==> src/rtl/regwrite_arbiter.sv <==
// rtl/regwrite_arbiter.sv - register-file write-port arbiter with load priority, ALU/IMM round-robin and halt drain
module regwrite_arbiter #(
  parameter int WAIT_LIMIT = 4
) (
  input  logic        clock,
  input  logic        reset,
  input  logic        load_write,
  input  logic [3:0]  load_index,
  input  logic [31:0] load_data,
  input  logic        alu_valid,
  output logic        alu_ready,
  input  logic [3:0]  alu_index,
  input  logic [31:0] alu_data,
  input  logic        imm_valid,
  output logic        imm_ready,
  input  logic [3:0]  imm_index,
  input  logic [31:0] imm_data,
  output logic        rf_write,
  output logic [3:0]  rf_index,
  output logic [31:0] rf_data,
  output logic [15:0] pending,
  input  logic        halt_req,
  output logic        halted,
  output logic        starved
);

  localparam logic [3:0] LIMIT = 4'(WAIT_LIMIT);

  typedef enum logic [1:0] {RUN, DRAIN, HALTED} state_t;

  state_t     state;
  logic       ptr_imm;
  logic [3:0] alu_wait;
  logic [3:0] imm_wait;
  logic [3:0] alu_wait_next;
  logic [3:0] imm_wait_next;
  logic       active;
  logic       load_grant;
  logic       alu_grant;
  logic       imm_grant;
  logic       drain_idle;

  // Stage 2 cannot stall, so a load always wins; ALU/IMM only share what is left.
  assign active     = (state != HALTED);
  assign load_grant = active && load_write;
  assign alu_grant  = active && !load_write && alu_valid && (!imm_valid || !ptr_imm);
  assign imm_grant  = active && !load_write && imm_valid && (!alu_valid || ptr_imm);
  assign alu_ready  = alu_grant;
  assign imm_ready  = imm_grant;
  assign drain_idle = !load_write && !alu_valid && !imm_valid && !rf_write;

  always_comb begin
    alu_wait_next = 4'd0;
    imm_wait_next = 4'd0;
    if (alu_valid && !alu_grant)
      alu_wait_next = (alu_wait == 4'hf) ? alu_wait : alu_wait + 4'd1;
    if (imm_valid && !imm_grant)
      imm_wait_next = (imm_wait == 4'hf) ? imm_wait : imm_wait + 4'd1;
  end

  always_comb begin
    pending = 16'h0000;
    if (load_write) pending = pending | (16'h0001 << load_index);
    if (alu_valid)  pending = pending | (16'h0001 << alu_index);
    if (imm_valid)  pending = pending | (16'h0001 << imm_index);
    if (rf_write)   pending = pending | (16'h0001 << rf_index);
  end

  always_ff @(posedge clock) begin
    if (reset) begin
      state    <= RUN;
      ptr_imm  <= 1'b0;
      alu_wait <= 4'd0;
      imm_wait <= 4'd0;
      rf_write <= 1'b0;
      rf_index <= 4'd0;
      rf_data  <= 32'd0;
      halted   <= 1'b0;
      starved  <= 1'b0;
    end else begin
      rf_write <= load_grant || alu_grant || imm_grant;
      if (load_grant) begin
        rf_index <= load_index;
        rf_data  <= load_data;
      end else if (alu_grant) begin
        rf_index <= alu_index;
        rf_data  <= alu_data;
      end else if (imm_grant) begin
        rf_index <= imm_index;
        rf_data  <= imm_data;
      end

      if (alu_grant)
        ptr_imm <= 1'b1;
      else if (imm_grant)
        ptr_imm <= 1'b0;

      alu_wait <= alu_wait_next;
      imm_wait <= imm_wait_next;
      if (alu_wait_next >= LIMIT || imm_wait_next >= LIMIT)
        starved <= 1'b1;

      case (state)
        RUN: begin
          if (halt_req)
            state <= DRAIN;
        end
        DRAIN: begin
          if (drain_idle) begin
            state  <= HALTED;
            halted <= 1'b1;
          end
        end
        default: begin
          state  <= HALTED;
          halted <= 1'b1;
        end
      endcase
    end
  end

endmodule

==> config.mk <==
export PLATFORM = ihp-sg13g2
export DESIGN_NAME = regwrite_arbiter
export DESIGN_NICKNAME = d
export VERILOG_FILES = /design/src/rtl/regwrite_arbiter.sv
export SDC_FILE = /design/constraint.sdc
export NUM_CORES = 1
export LEC_CHECK = 0
export ABC_AREA = 0
export ABC_CLOCK_PERIOD_IN_PS = 2400
export BUFFER_PORTS_ARGS = -buffer_cell sg13g2_buf_2
export CAP_MARGIN = 10
export CORE_UTILIZATION = 55
export DETAILED_ROUTE_END_ITERATION = 16
export PLACE_DENSITY_LB_ADDON = 0.3
export SETUP_SLACK_MARGIN = 0.3
export SLEW_MARGIN = 20
export SYNTH_ARGS = -nofsm -noshare
export SYNTH_HDL_FRONTEND = slang
export SYNTH_SLANG_ARGS = --single-unit
==> constraint.sdc <==
create_clock -name clock -period 2.4 [get_ports clock]
set_clock_uncertainty 0.1 [all_clocks]
set_input_delay 0.48 -clock clock [delete_from_list [all_inputs] [get_ports clock]]
set_output_delay 0.48 -clock clock [all_outputs]
set_load 0.05 [all_outputs]
### Yosys cells after proc, flatten, opt, wreduce, memory -nomap -nowiden

Index checks and enable logic that the tools add are counted.

| storage, ports and cells | value |
|---|---|
| input bits | 114 |
| output and inout port bits | 57 |
| bits in registers | 50 |

| cells by class | value |
|---|---|
| equality and inequality tests | 6 |
| shift operators | 4 |
| $lt $le $gt $ge | 2 |
| muxes and demuxes | 21 |
| reductions and logical operators | 28 |
| bitwise logic cells | 4 |
| $add $sub $neg | 2 |

Operators with widths:

| operator | count |
|---|---|
| $mux 32 | 3 |
| $mux 16 | 4 |
| $shl 1x4->16 const A | 4 |
| $or 16x16->16 | 3 |
| $mux 4 | 7 |
| $logic_and 1x1->1 | 11 |
| $add 4x1->4 const B | 2 |
| $eq 4x4->1 const B | 2 |
| $ge 4x3->1 const B | 2 |
| $logic_not 1->1 | 7 |
| $ne 2x2->1 const B | 3 |
| $logic_or 1x1->1 | 5 |
| $mux 2 | 2 |
| $pmux 2 s2 | 1 |
| $reduce_and 2->1 | 2 |
| $mux 1 | 3 |
| $reduce_bool 3->1 | 1 |
| $eq 2x1->1 const B | 1 |
| $logic_not 2->1 | 1 |
| $pmux 1 s2 | 1 |
| $reduce_bool 2->1 | 1 |
| $not 1->1 | 1 |

### Longest topological paths before layout

Gate-level depths: netlist (run 1).

| logic depth | value |
|---|---|
| word-level depth | 9 |
| depth in mapped cells | 8 |
| depth with buffers taken out | 5 |

### Worst setup path after synthesis (run 1)

Ideal clock, no wire load.

| timing path | value |
|---|---|
| kind | input -> output |
| start | input port load_write |
| end | output port pending[14] |
| data arrival time | 1.203 ns |
| buffers on the path | 3 |
| slack | 0.617 ns |
| stages on the path | 6 |
| cell sequence | buf_8 buf_2 buf_2 and3_1 a22oi_1 nand2_1 |

| between the ends | value |
|---|---|
| cells in the longest elaborated chain, start to end | 7 |

Ends and longest elaborated chain:

| element | RTL line | RTL |
|---|---|---|
| start: declaration | 7 | `input logic load_write,` |
| $mux 16 * | 63 | `if (load_write) pending = pending \| (16'h0001 << load_index);` |
| $or 16x16->16 | 64 | `if (alu_valid) pending = pending \| (16'h0001 << alu_index);` |
| $mux 16 * | 64 |  |
| $or 16x16->16 | 65 | `if (imm_valid) pending = pending \| (16'h0001 << imm_index);` |
| $mux 16 * | 65 |  |
| $or 16x16->16 | 66 | `if (rf_write) pending = pending \| (16'h0001 << rf_index);` |
| $mux 16 * | 66 |  |
| end: declaration | 21 | `output logic [15:0] pending,` |

Mark *: on every way between the ends. The rest lies on a longest branch, timed or not.

### Worst setup path after layout (run 1)

| timing path | value |
|---|---|
| start | input port load_write |
| end | output port pending[4] |

Same word-level chain as after synthesis.

==> results of run 1 <==
## per-layer routing
metal	share of wire, %	global-route usage, %	wire [µm]	vias up
Metal5	0.081	0	15	-
Metal2	54	31.2	9900	1999
Metal3	42	16.0	7710	191
Metal4	4.7	0.257	867	5
Metal1	-	-	-	2219
## registers in the layout, indices dropped and copies added (netlist names)
signal	cells
alu_wait	4
halted	1
imm_wait	4
ptr_imm	1
rf_data	32
rf_index	4
rf_write	1
starved	1
state	2
## placed cells by master (no fill, tap or decap), types with 2 or more instances in the layout
master and n:
sg13g2_or3_1 2, sg13g2_buf_2 172, sg13g2_mux2_1 33, sg13g2_dfrbpq_1 50
sg13g2_buf_1 51, sg13g2_a21oi_1 54, sg13g2_nor2_1 16, sg13g2_or2_1 2
sg13g2_nand3b_1 21, sg13g2_a21o_1 3, sg13g2_a22oi_1 46, sg13g2_nor3_1 9
sg13g2_o21ai_1 33, sg13g2_and2_1 11, sg13g2_nand2_1 26, sg13g2_nand2b_1 2
sg13g2_buf_4 10, sg13g2_nand3_1 54, sg13g2_and3_1 17, sg13g2_tiehi 50
sg13g2_nor2b_1 29, sg13g2_inv_1 37
## power breakdown
group	switching (µW)	total [µW]	internal (µW)
registers	23.8	1210	1190
logic	294	482	188
clock network	192	338	146
## cells by family (layout without fill, tap and decap cells)
family | count (synthesis) | after routing | synth area share, %
AO/OA/AOI/OAI | 137 | 137 | 19.5
buffers and inverters | 72 | 272 | 9.04
flip-flops | 50 | 50 | 35.7
multiplexers | 33 | 33 | 8.72
other | 1 | 50 | 0.106
AND/OR/NAND/NOR | 194 | 194 | 26.9
## stage by stage
step                      utilization, %  total power, µW  setup slack [ns]
after floorplan                        -             1540             0.617
after global placement              71.6             1690             0.490
after detailed placement            71.6             1700             0.439
after CTS                           73.0             2040             0.553
after global routing                73.0             2110             0.460
final                               73.0             2030             0.549
## final cells by class
| class | count | area [µm²] |
|---|---|---|
| Clock buffer | 9 | 131 |
| Multi-Input combinational cell | 364 | 3790 |
| Fill cell | 599 | 3300 |
| Timing Repair Buffer | 224 | 1950 |
| Tie cell | 50 | 363 |
| Inverter | 33 | 194 |
| Sequential cell | 50 | 2450 |
| Clock inverter | 6 | 32.7 |
## tightest hold or removal path, cell delays in order (launching register included)
cell and delay [ns]:
sg13g2_dfrbpq_1 0.18, sg13g2_nand3_1 0.04, sg13g2_o21ai_1 0.04
## path summary, 6_finish.rpt
| check | to | slack [ns] | cells past startpoint |
|---|---|---|---|
| setup / recovery | pending[4] | 0.55 | 6 |
| hold / removal | rf_data[17] | 0.19 | 2 |
| setup reg to reg | rf_data[30] | 0.67 | 9 |
| hold reg to reg | rf_data[17] | 0.19 | 2 |
==> metrics.txt, run 1 <==
# TYPE chip_impl_metric gauge
chip_impl_info{name="run_status",value="completed"} 1
chip_impl_metric{name="post-route-min-period",unit="ns"} 1.85
chip_impl_metric{name="antenna_found_initial",unit=""} 0
chip_impl_metric{name="taps",unit=""} 0
chip_impl_info{name="tritoncts",value="built"} 1
chip_impl_metric{name="crit_fanout",unit=""} 6
chip_impl_metric{name="number_of_violations_of_the_max_capacitance_limit",unit=""} 0
chip_impl_metric{name="number_of_max_fanout_violations_in_the_final_report",unit=""} 0
chip_impl_metric{name="grt.overflow.total",unit=""} 0
chip_impl_metric{name="worstSkewPairLatency",unit="ns"} 0.23
chip_impl_info{name="startpoint",value="load_write"} 1
chip_impl_metric{name="place.gp.congestion",unit=""} 0.597
chip_impl_metric{name="buffer_ports.inserted",unit=""} 170
chip_impl_metric{name="std_cell_rows",unit=""} 29
chip_impl_metric{name="gr-usage-all-layers",unit="%"} 11.4
chip_impl_metric{name="max_clock_freq",unit="MHz"} 540
chip_impl_metric{name="initial_core_util",unit="%"} 56.3
chip_impl_metric{name="share_of_final_layout_standard_cells_stronger_than_drive_strength_1",unit="%"} 25.4
chip_impl_metric{name="routed_wirelength",unit="mm"} 18.5
chip_impl_metric{name="worst_hold_slack_after_final_layout",unit="ns"} 0.194
chip_impl_metric{name="critical_path.n_buffers_inverters",unit=""} 3
chip_impl_info{name="cts_root_buf",value="sg13g2_buf_4"} 1
chip_impl_info{name="worst_path_slowest_cell",value="sg13g2_nor3_1"} 1
chip_impl_metric{name="finish.cell_count_without_fillers",unit=""} 736
chip_impl_info{name="hp-class",value="reg -> reg"} 1
chip_impl_metric{name="cts_hold_buf",unit=""} 0
chip_impl_info{name="synth-main-ff-cell",value="sg13g2_dfrbpq_1"} 1
chip_impl_metric{name="synth_top_area_share",unit="%"} 35.7
chip_impl_metric{name="final-hold-violation-count",unit=""} 0
chip_impl_metric{name="crit_arrival",unit="ns"} 1.27
chip_impl_metric{name="final_max_slew_viol_count",unit=""} 0
chip_impl_info{name="critPathTopFamily",value="simple AND/OR/NAND/NOR gates"} 1
chip_impl_metric{name="synth_seq_area_share",unit="%"} 35.7
chip_impl_metric{name="post_cts_resized",unit=""} 0
chip_impl_info{name="rsz0062_at_grt",value="false"} 1
chip_impl_metric{name="wl_per_cell",unit="µm"} 25.1
chip_impl_metric{name="cts-buffers-inserted",unit=""} 9
chip_impl_metric{name="worst-endpoint-required",unit="ns"} 1.82
chip_impl_info{name="crit_type",value="in -> out"} 1
chip_impl_info{name="synth_common_cells",value="sg13g2_a21oi_1 (54), sg13g2_nand3_1 (54), sg13g2_dfrbpq_1 (50), sg13g2_a22oi_1 (46)"} 1
chip_impl_metric{name="layout-area-overhead-vs-synth",unit="%"} 29.7
chip_impl_info{name="cell_taking_the_most_area_after_synthesis",value="sg13g2_dfrbpq_1"} 1
chip_impl_info{name="r2r-start",value="state[0]"} 1
chip_impl_metric{name="dpl.hpwl",unit="mm"} 15.7
chip_impl_metric{name="first_global_vias",unit=""} 4221
chip_impl_metric{name="synth_seq_cells",unit=""} 50
chip_impl_info{name="worstPathCellList",value="buf_2 > inv_2 > nor3_1 > a22oi_1 > nand2_1 > buf_2"} 1
chip_impl_metric{name="dpl-instance-area",unit="mm²"} 0.00874
chip_impl_metric{name="yosysUniqueCellTypes",unit=""} 31
chip_impl_metric{name="yosysWarnings",unit=""} 1
chip_impl_metric{name="grt_max_degree",unit=""} 9
chip_impl_metric{name="drt-pass1-iter-count",unit=""} 4
chip_impl_info{name="setup.worst_path.start_class",value="input pin"} 1
chip_impl_metric{name="tritoncts_num_sinks",unit=""} 50
chip_impl_metric{name="p_per_area",unit="mW/mm²"} 228
chip_impl_metric{name="p_leak",unit="µW"} 0.257
chip_impl_metric{name="placed_cells",unit=""} 721
chip_impl_metric{name="post_synthesis_cell_count",unit=""} 487
chip_impl_metric{name="post_cts.repair.setup_buffers",unit=""} 0
chip_impl_metric{name="die-width",unit="µm"} 147
chip_impl_metric{name="relSlewSlack",unit="%"} 87.1
chip_impl_metric{name="vias_per_cell",unit=""} 6.00
chip_impl_metric{name="ir_worst_vdd",unit="V"} 0.00383
chip_impl_metric{name="nets",unit=""} 846
chip_impl_metric{name="syn_area_per_cell",unit="µm²"} 14.1
chip_impl_metric{name="drtIter0Drc",unit=""} 429
chip_impl_metric{name="antenna_left",unit=""} 0
chip_impl_info{name="critPathCaptureType",value="output port"} 1
chip_impl_metric{name="cts.reportedPaths.clkPinSlew",unit="ns"} 0.05
chip_impl_metric{name="cts_max_path_buffers",unit=""} 2
chip_impl_metric{name="drc",unit=""} 0
chip_impl_metric{name="die_height",unit="µm"} 147
chip_impl_metric{name="crit_path_max_incr_delay",unit="ns"} 0.27
chip_impl_metric{name="num_io_pins",unit=""} 171
chip_impl_metric{name="antennaDiodeCount",unit=""} 0
chip_impl_metric{name="mappedNetlistArea",unit="mm²"} 0.00687
chip_impl_metric{name="vias",unit=""} 4414
chip_impl_info{name="hold_path_startpoint",value="rf_data[17]"} 1
chip_impl_metric{name="core",unit="mm²"} 0.0122
chip_impl_metric{name="floorplan.die_area",unit="mm²"} 0.0215
chip_impl_metric{name="htree_levels",unit=""} 3
chip_impl_metric{name="finalSetupViolCount",unit=""} 0
chip_impl_metric{name="max_slew.worst_pin.slew",unit="ns"} 0.324
chip_impl_metric{name="min_period_over_period",unit="%"} 77.1
chip_impl_info{name="worst_path_most_repeated_cell",value="sg13g2_buf_2"} 1
chip_impl_metric{name="final_area",unit="mm²"} 0.00891
chip_impl_metric{name="fin_setup_tns",unit="ns"} 0
chip_impl_metric{name="wire_length_of_the_first_global_routing_pass",unit="mm"} 28.1
chip_impl_info{name="synth_area_leaders",value="sg13g2_dfrbpq_1 (36%), sg13g2_mux2_1 (8.7%), sg13g2_a22oi_1 (7.3%)"} 1
Note: power is estimated with default switching activity, not from simulation.
==> run 2: changes to the inputs <==
Settings changed: ABC_CLOCK_PERIOD_IN_PS 2400 to 1700, CORE_UTILIZATION 55 to 46.
Clock period 2.4 ns to 1.7 ns, I/O delays scaled along.
==> metrics.txt, run 2 (synthesized netlist as in run 1, its figures left out) <==
# TYPE chip_impl_metric gauge
chip_impl_metric{name="num_io_pins",unit=""} 171
chip_impl_metric{name="multiInputGateArea",unit="mm²"} 0.00391
chip_impl_metric{name="p_leak",unit="µW"} 0.363
chip_impl_metric{name="gr-usage-all-layers",unit="%"} 10.2
chip_impl_info{name="layout_common_cells",value="sg13g2_buf_2 (163), sg13g2_nand3_1 (54), sg13g2_a21oi_1 (54)"} 1
chip_impl_info{name="top_register",value="rf_data"} 1
chip_impl_metric{name="crit_fanout",unit=""} 4
chip_impl_info{name="rr_endpoint",value="rf_data[6]"} 1
chip_impl_metric{name="regToRegSetupSlack",unit="ns"} 0.38
chip_impl_metric{name="tritoncts_num_sinks",unit=""} 50
chip_impl_metric{name="final_util",unit="%"} 66.2
chip_impl_metric{name="htree_levels",unit=""} 3
chip_impl_metric{name="cts_max_path_buffers",unit=""} 2
chip_impl_metric{name="post-place-ws",unit="ns"} 0.111
chip_impl_metric{name="grt_max_degree",unit=""} 9
chip_impl_metric{name="first_global_vias",unit=""} 4423
chip_impl_info{name="hp-class",value="reg -> reg"} 1
chip_impl_metric{name="wl_per_cell",unit="µm"} 25.5
chip_impl_metric{name="fin_setup_tns",unit="ns"} 0
chip_impl_metric{name="die_height",unit="µm"} 157
chip_impl_metric{name="wl_metal3",unit="mm"} 8.16
chip_impl_metric{name="drc",unit=""} 0
chip_impl_metric{name="crit_arrival",unit="ns"} 0.96
chip_impl_metric{name="vias",unit=""} 4390
chip_impl_metric{name="drt-pass1-iter-count",unit=""} 4
chip_impl_metric{name="final_critical_path_setup_slack",unit="ns"} 0.296
chip_impl_metric{name="routed_wirelength",unit="mm"} 19.1
chip_impl_info{name="layout.cells.most_common",value="sg13g2_buf_2"} 1
chip_impl_metric{name="core",unit="mm²"} 0.0143
chip_impl_metric{name="metal4_length",unit="µm"} 934
chip_impl_metric{name="grt.overflow.total",unit=""} 0
chip_impl_info{name="setup.worst_path.start_class",value="input pin"} 1
chip_impl_metric{name="max_clock_freq",unit="MHz"} 712
chip_impl_metric{name="final-seq-area",unit="mm²"} 0.00246
chip_impl_metric{name="die-width",unit="µm"} 157
chip_impl_metric{name="vias_per_cell",unit=""} 5.86
chip_impl_metric{name="cts_hold_buf",unit=""} 0
chip_impl_info{name="maxUsedRoutingLayer",value="Metal5"} 1
chip_impl_metric{name="floorplan.die_area",unit="mm²"} 0.0247
chip_impl_metric{name="buffer_ports.inserted",unit=""} 170
chip_impl_metric{name="min_period_over_period",unit="%"} 82.6
chip_impl_metric{name="number_of_violations_of_the_max_capacitance_limit",unit=""} 0
chip_impl_info{name="rsz0062_at_grt",value="true"} 1
chip_impl_metric{name="hold_depth",unit=""} 2
chip_impl_metric{name="worstSkewPairLatency",unit="ns"} 0.23
chip_impl_metric{name="final_max_slew_viol_count",unit=""} 0
chip_impl_metric{name="antenna_found_initial",unit=""} 0
chip_impl_metric{name="worst_r2r_path_depth",unit=""} 7
chip_impl_metric{name="place.gp.congestion",unit=""} 0.592
chip_impl_metric{name="number_of_max_fanout_violations_in_the_final_report",unit=""} 0
chip_impl_metric{name="initial_core_util",unit="%"} 48.1
chip_impl_info{name="r2r-start",value="state[0]"} 1
chip_impl_info{name="crit_type",value="in -> out"} 1
chip_impl_metric{name="finalSetupViolCount",unit=""} 0
chip_impl_metric{name="wire_length_of_the_first_global_routing_pass",unit="mm"} 29.2
chip_impl_info{name="cts_root_buf",value="sg13g2_buf_4"} 1
chip_impl_metric{name="taps",unit=""} 0
chip_impl_metric{name="dpl.hpwl",unit="mm"} 16.1
chip_impl_info{name="tritoncts",value="built"} 1
chip_impl_info{name="critPathCaptureType",value="output port"} 1
chip_impl_metric{name="antenna_left",unit=""} 0
chip_impl_metric{name="ir_worst_vdd",unit="V"} 0.00672
chip_impl_metric{name="layout-area-overhead-vs-synth",unit="%"} 37.6
chip_impl_metric{name="post-route-min-period",unit="ns"} 1.40
chip_impl_metric{name="cts-buffers-inserted",unit=""} 9
chip_impl_metric{name="p_total",unit="µW"} 2930
chip_impl_metric{name="cts.reportedPaths.clkPinSlew",unit="ns"} 0.05
chip_impl_metric{name="final-hold-violation-count",unit=""} 0
chip_impl_metric{name="worst-endpoint-required",unit="ns"} 1.26
chip_impl_metric{name="antennaDiodeCount",unit=""} 0
chip_impl_metric{name="fill_cells",unit=""} 764
chip_impl_info{name="hold_path_startpoint",value="rf_data[21]"} 1
chip_impl_metric{name="max_slew.worst_pin.slew",unit="ns"} 0.211
chip_impl_metric{name="share_of_final_layout_standard_cells_stronger_than_drive_strength_1",unit="%"} 32.3
chip_impl_metric{name="nets",unit=""} 859
chip_impl_metric{name="largest_reg_flops",unit=""} 32
chip_impl_metric{name="routedLengthmetal2",unit="mm"} 10.0
chip_impl_metric{name="relSlewSlack",unit="%"} 91.6
chip_impl_info{name="hold_path_end",value="rf_data[21]"} 1
chip_impl_info{name="run_status",value="completed"} 1
chip_impl_metric{name="std_cell_rows",unit=""} 31
chip_impl_metric{name="drtIter0Drc",unit=""} 291
chip_impl_metric{name="p_per_area",unit="mW/mm²"} 310
run 2: cell type report:
cell class	count	area share, %
clock inverters	6	0.346
multi-input cells	364	41.4
clock buffers	9	1.38
inverters	33	2.05
repair buffers	237	24.9
tie cells	50	3.84
flip-flops and latches	50	26.0
run 2: where the power goes:
part | total [µW] | switching (µW) | internal, µW
clock network | 467 | 261 | 206
logic | 748 | 429 | 319
registers | 1710 | 33.2 | 1680
total | 2930 | 724 | 2210
run 2: through the flow:
stage	hold slack (ns)	cell area [µm²]	cells
global placement	0.177	8830	727
detailed placement	0.182	8830	727
global route	0.177	9450	749
floorplan	0.172	7260	536
finish	0.196	9450	749
CTS	0.186	9290	746
run 2: timing repair:
| action | 4_1_cts | 5_1_grt |
|---|---|---|
| setup endpoints to repair | 26 | 34 |
| setup buffers | 4 | 3 |
| pin swaps | 4 | 9 |
| endpoints found under the hold margin | 0 | 0 |
| gates resized for setup | 57 | 25 |
run 2: layer usage:
metal | GRT usage (%) | vias to the layer above
Metal1 | - | 2247
Metal2 | 26.3 | 1958
Metal3 | 15.6 | 183
Metal4 | 0.110 | 2
Metal5 | 0 | -
run 2: worst max path at each step:
stage / from / end / cells past startpoint
floorplan: imm_valid / pending[8] / 5
global placement: imm_valid / pending[2] / 6
detailed placement: imm_valid / pending[2] / 6
CTS: alu_valid / pending[9] / 6
global route: rf_write / pending[4] / 5
finish: load_write / pending[0] / 6
run 2: worst max-delay path, cell delays in order:
cell            delay, ns
sg13g2_buf_2         0.07
sg13g2_nor2b_2       0.11
sg13g2_nor2b_2       0.16
sg13g2_a22oi_1       0.11
sg13g2_nand2_2       0.07
sg13g2_buf_8         0.09
==> run 3: changes to the inputs <==
Settings changed: ABC_CLOCK_PERIOD_IN_PS 1700 to 1200.
Clock period 1.7 ns to 1.2 ns, I/O delays scaled along.
==> metrics.txt, run 3 (synthesized netlist as in run 1, its figures left out) <==
# TYPE chip_impl_metric gauge
chip_impl_metric{name="final_critical_path_setup_slack",unit="ns"} -0.145
chip_impl_metric{name="max_clock_freq",unit="MHz"} 744
chip_impl_metric{name="drt-pass1-iter-count",unit=""} 5
chip_impl_metric{name="gr-usage-all-layers",unit="%"} 11.6
chip_impl_metric{name="vias_per_cell",unit=""} 6.01
chip_impl_metric{name="p_leak",unit="µW"} 0.309
chip_impl_metric{name="std_cell_rows",unit=""} 31
chip_impl_info{name="top_register",value="rf_data"} 1
chip_impl_info{name="layout_common_cells",value="sg13g2_buf_2 (133), sg13g2_buf_8 (80), sg13g2_buf_1 (79)"} 1
chip_impl_info{name="critPathTopFamily",value="simple AND/OR/NAND/NOR gates"} 1
chip_impl_metric{name="p_per_area",unit="mW/mm²"} 398
chip_impl_info{name="run_status",value="finished, violations left"} 1
chip_impl_info{name="r2r-start",value="state[0]"} 1
chip_impl_metric{name="tritoncts_num_sinks",unit=""} 50
chip_impl_metric{name="final-seq-area",unit="mm²"} 0.00251
chip_impl_metric{name="crit_arrival",unit="ns"} 1.00
chip_impl_metric{name="final_max_slew_viol_count",unit=""} 0
chip_impl_metric{name="die_height",unit="µm"} 157
chip_impl_metric{name="crit_fanout",unit=""} 4
chip_impl_metric{name="die-width",unit="µm"} 157
chip_impl_metric{name="fill_cells",unit=""} 533
chip_impl_metric{name="dpl-instance-area",unit="mm²"} 0.00948
chip_impl_metric{name="first_global_vias",unit=""} 4705
chip_impl_metric{name="metal4_length",unit="mm"} 1.52
chip_impl_metric{name="post-place-ws",unit="ns"} -0.105
chip_impl_metric{name="vias",unit=""} 4931
chip_impl_metric{name="worst-endpoint-required",unit="ns"} 0.86
chip_impl_metric{name="initial_core_util",unit="%"} 48.1
chip_impl_info{name="cts_root_buf",value="sg13g2_buf_4"} 1
chip_impl_metric{name="cts-buffers-inserted",unit=""} 9
chip_impl_metric{name="routed_wirelength",unit="mm"} 22.0
chip_impl_metric{name="core",unit="mm²"} 0.0143
chip_impl_metric{name="finalSetupViolCount",unit=""} 50
chip_impl_metric{name="dpl.hpwl",unit="mm"} 16.4
chip_impl_metric{name="multiInputGateArea",unit="mm²"} 0.00399
chip_impl_metric{name="number_of_max_fanout_violations_in_the_final_report",unit=""} 0
chip_impl_metric{name="wire_length_of_the_first_global_routing_pass",unit="mm"} 32.7
chip_impl_metric{name="final_util",unit="%"} 81.1
chip_impl_info{name="hold_path_startpoint",value="halt_req"} 1
chip_impl_metric{name="p_total",unit="µW"} 4620
chip_impl_info{name="worst_path_most_repeated_cell",value="sg13g2_nor2b_2"} 1
chip_impl_metric{name="largest_reg_flops",unit=""} 32
chip_impl_metric{name="nets",unit=""} 930
chip_impl_metric{name="number_of_violations_of_the_max_capacitance_limit",unit=""} 0
chip_impl_metric{name="drc",unit=""} 0
chip_impl_info{name="layout.cells.most_common",value="sg13g2_buf_2"} 1
chip_impl_metric{name="taps",unit=""} 0
chip_impl_info{name="startpoint",value="rf_index[3]"} 1
chip_impl_metric{name="relSlewSlack",unit="%"} 91.7
chip_impl_info{name="worst_path_slowest_cell",value="sg13g2_dfrbpq_2"} 1
chip_impl_metric{name="wl_metal3",unit="mm"} 8.70
chip_impl_metric{name="floorplan.die_area",unit="mm²"} 0.0247
chip_impl_info{name="critPathCaptureType",value="output port"} 1
chip_impl_metric{name="layout-area-overhead-vs-synth",unit="%"} 68.7
chip_impl_metric{name="place.gp.congestion",unit=""} 0.589
chip_impl_metric{name="max_slew.worst_pin.slew",unit="ns"} 0.208
chip_impl_metric{name="final-hold-violation-count",unit=""} 0
chip_impl_metric{name="antennaDiodeCount",unit=""} 0
chip_impl_metric{name="grt.overflow.total",unit=""} 0
chip_impl_info{name="tritoncts",value="built"} 1
chip_impl_metric{name="min_period_over_period",unit="%"} 112
chip_impl_metric{name="grt_max_degree",unit=""} 9
chip_impl_metric{name="cts_max_path_buffers",unit=""} 2
chip_impl_metric{name="num_io_pins",unit=""} 171
chip_impl_metric{name="worstSkewPairLatency",unit="ns"} 0.24
chip_impl_metric{name="wl_per_cell",unit="µm"} 26.9
chip_impl_metric{name="share_of_final_layout_standard_cells_stronger_than_drive_strength_1",unit="%"} 40.1
chip_impl_metric{name="htree_levels",unit=""} 3
chip_impl_metric{name="crit_path_max_incr_delay",unit="ns"} 0.21
chip_impl_info{name="violations",value="setup timing"} 1
chip_impl_info{name="crit_type",value="reg -> out"} 1
chip_impl_metric{name="antenna_left",unit=""} 0
chip_impl_metric{name="routedLengthmetal2",unit="mm"} 11.7
chip_impl_metric{name="ir_worst_vdd",unit="V"} 0.0209
chip_impl_metric{name="buffer_ports.inserted",unit=""} 170
chip_impl_info{name="worstPathCellList",value="buf_1 > nor2b_2 > nor2b_2 > a22oi_1 > nand2_2 > buf_8"} 1
chip_impl_info{name="rsz0062_at_grt",value="true"} 1
chip_impl_info{name="hp-class",value="in -> reg"} 1
chip_impl_metric{name="post-route-min-period",unit="ns"} 1.34
chip_impl_metric{name="drtIter0Drc",unit=""} 363
chip_impl_info{name="setup.worst_path.start_class",value="register"} 1
chip_impl_metric{name="antenna_found_initial",unit=""} 0
chip_impl_metric{name="cts.reportedPaths.clkPinSlew",unit="ns"} 0.06
chip_impl_metric{name="critical_path.n_buffers_inverters",unit=""} 2
chip_impl_metric{name="final_area",unit="mm²"} 0.0116
run 3: cell types whose count changed in the layout (fill, tap and decap cells not counted), sizes merged:
cell  previous run  this run
buf            246       317
run 3: worst register-to-register path, stage delays in order (launching register included):
cell             delay [ns]
sg13g2_dfrbpq_1        0.19
sg13g2_nand2b_2        0.09
sg13g2_nand4_1         0.09
sg13g2_buf_2           0.14
sg13g2_inv_8           0.05
sg13g2_buf_16          0.08
sg13g2_buf_16          0.07
sg13g2_buf_16          0.07
sg13g2_mux2_1          0.16
sg13g2_o21ai_1         0.11
run 3: final timing paths:
kind	endpoint	slack, ns	depth (start not counted)
worst max register to register	rf_data[4]	-0.08	9
worst min register to register	rf_data[23]	0.22	2
worst min-delay path	state[0]	0.16	3
worst max-delay path	pending[5]	-0.14	6
run 3: cell type report:
cell class	instances	share of cell area (%)
Inverter	33	1.68
Sequential cell	50	21.7
Timing Repair Buffer	308	37.6
Clock buffer	9	1.13
Tie cell	50	3.13
Clock inverter	6	0.282
Multi-Input combinational cell	364	34.5
run 3: repair_timing:
action | in CTS | in global routing
endpoints found under the setup margin | 104 | 107
setup buffers | 18 | 29
pin swaps | 39 | 26
gates resized for setup | 196 | 24
hold buffers | 0 | 0
run 3: layer usage:
metal | track usage [%] | part of all wire, % | vias up
Metal1 | - | - | 2394
Metal2 | 31.1 | 53 | 2245
Metal3 | 16.3 | 39 | 274
Metal4 | 0.643 | 6.9 | 18
Metal5 | 0 | 0.55 | -
run 3: metrics by stage:
step	hold slack (ns)	cells	setup TNS [ns]
after global routing	0.141	820	-5.80
after CTS	0.143	791	-1.32
after floorplan	0.171	536	0
after global placement	0.177	756	-1.27
final	0.159	820	-3.04
after detailed placement	0.181	758	-2.50
run 3: power by group:
group	total (µW)	internal [µW]	switching [µW]
logic	1440	762	679
clock network	707	293	414
registers	2470	2400	67.6
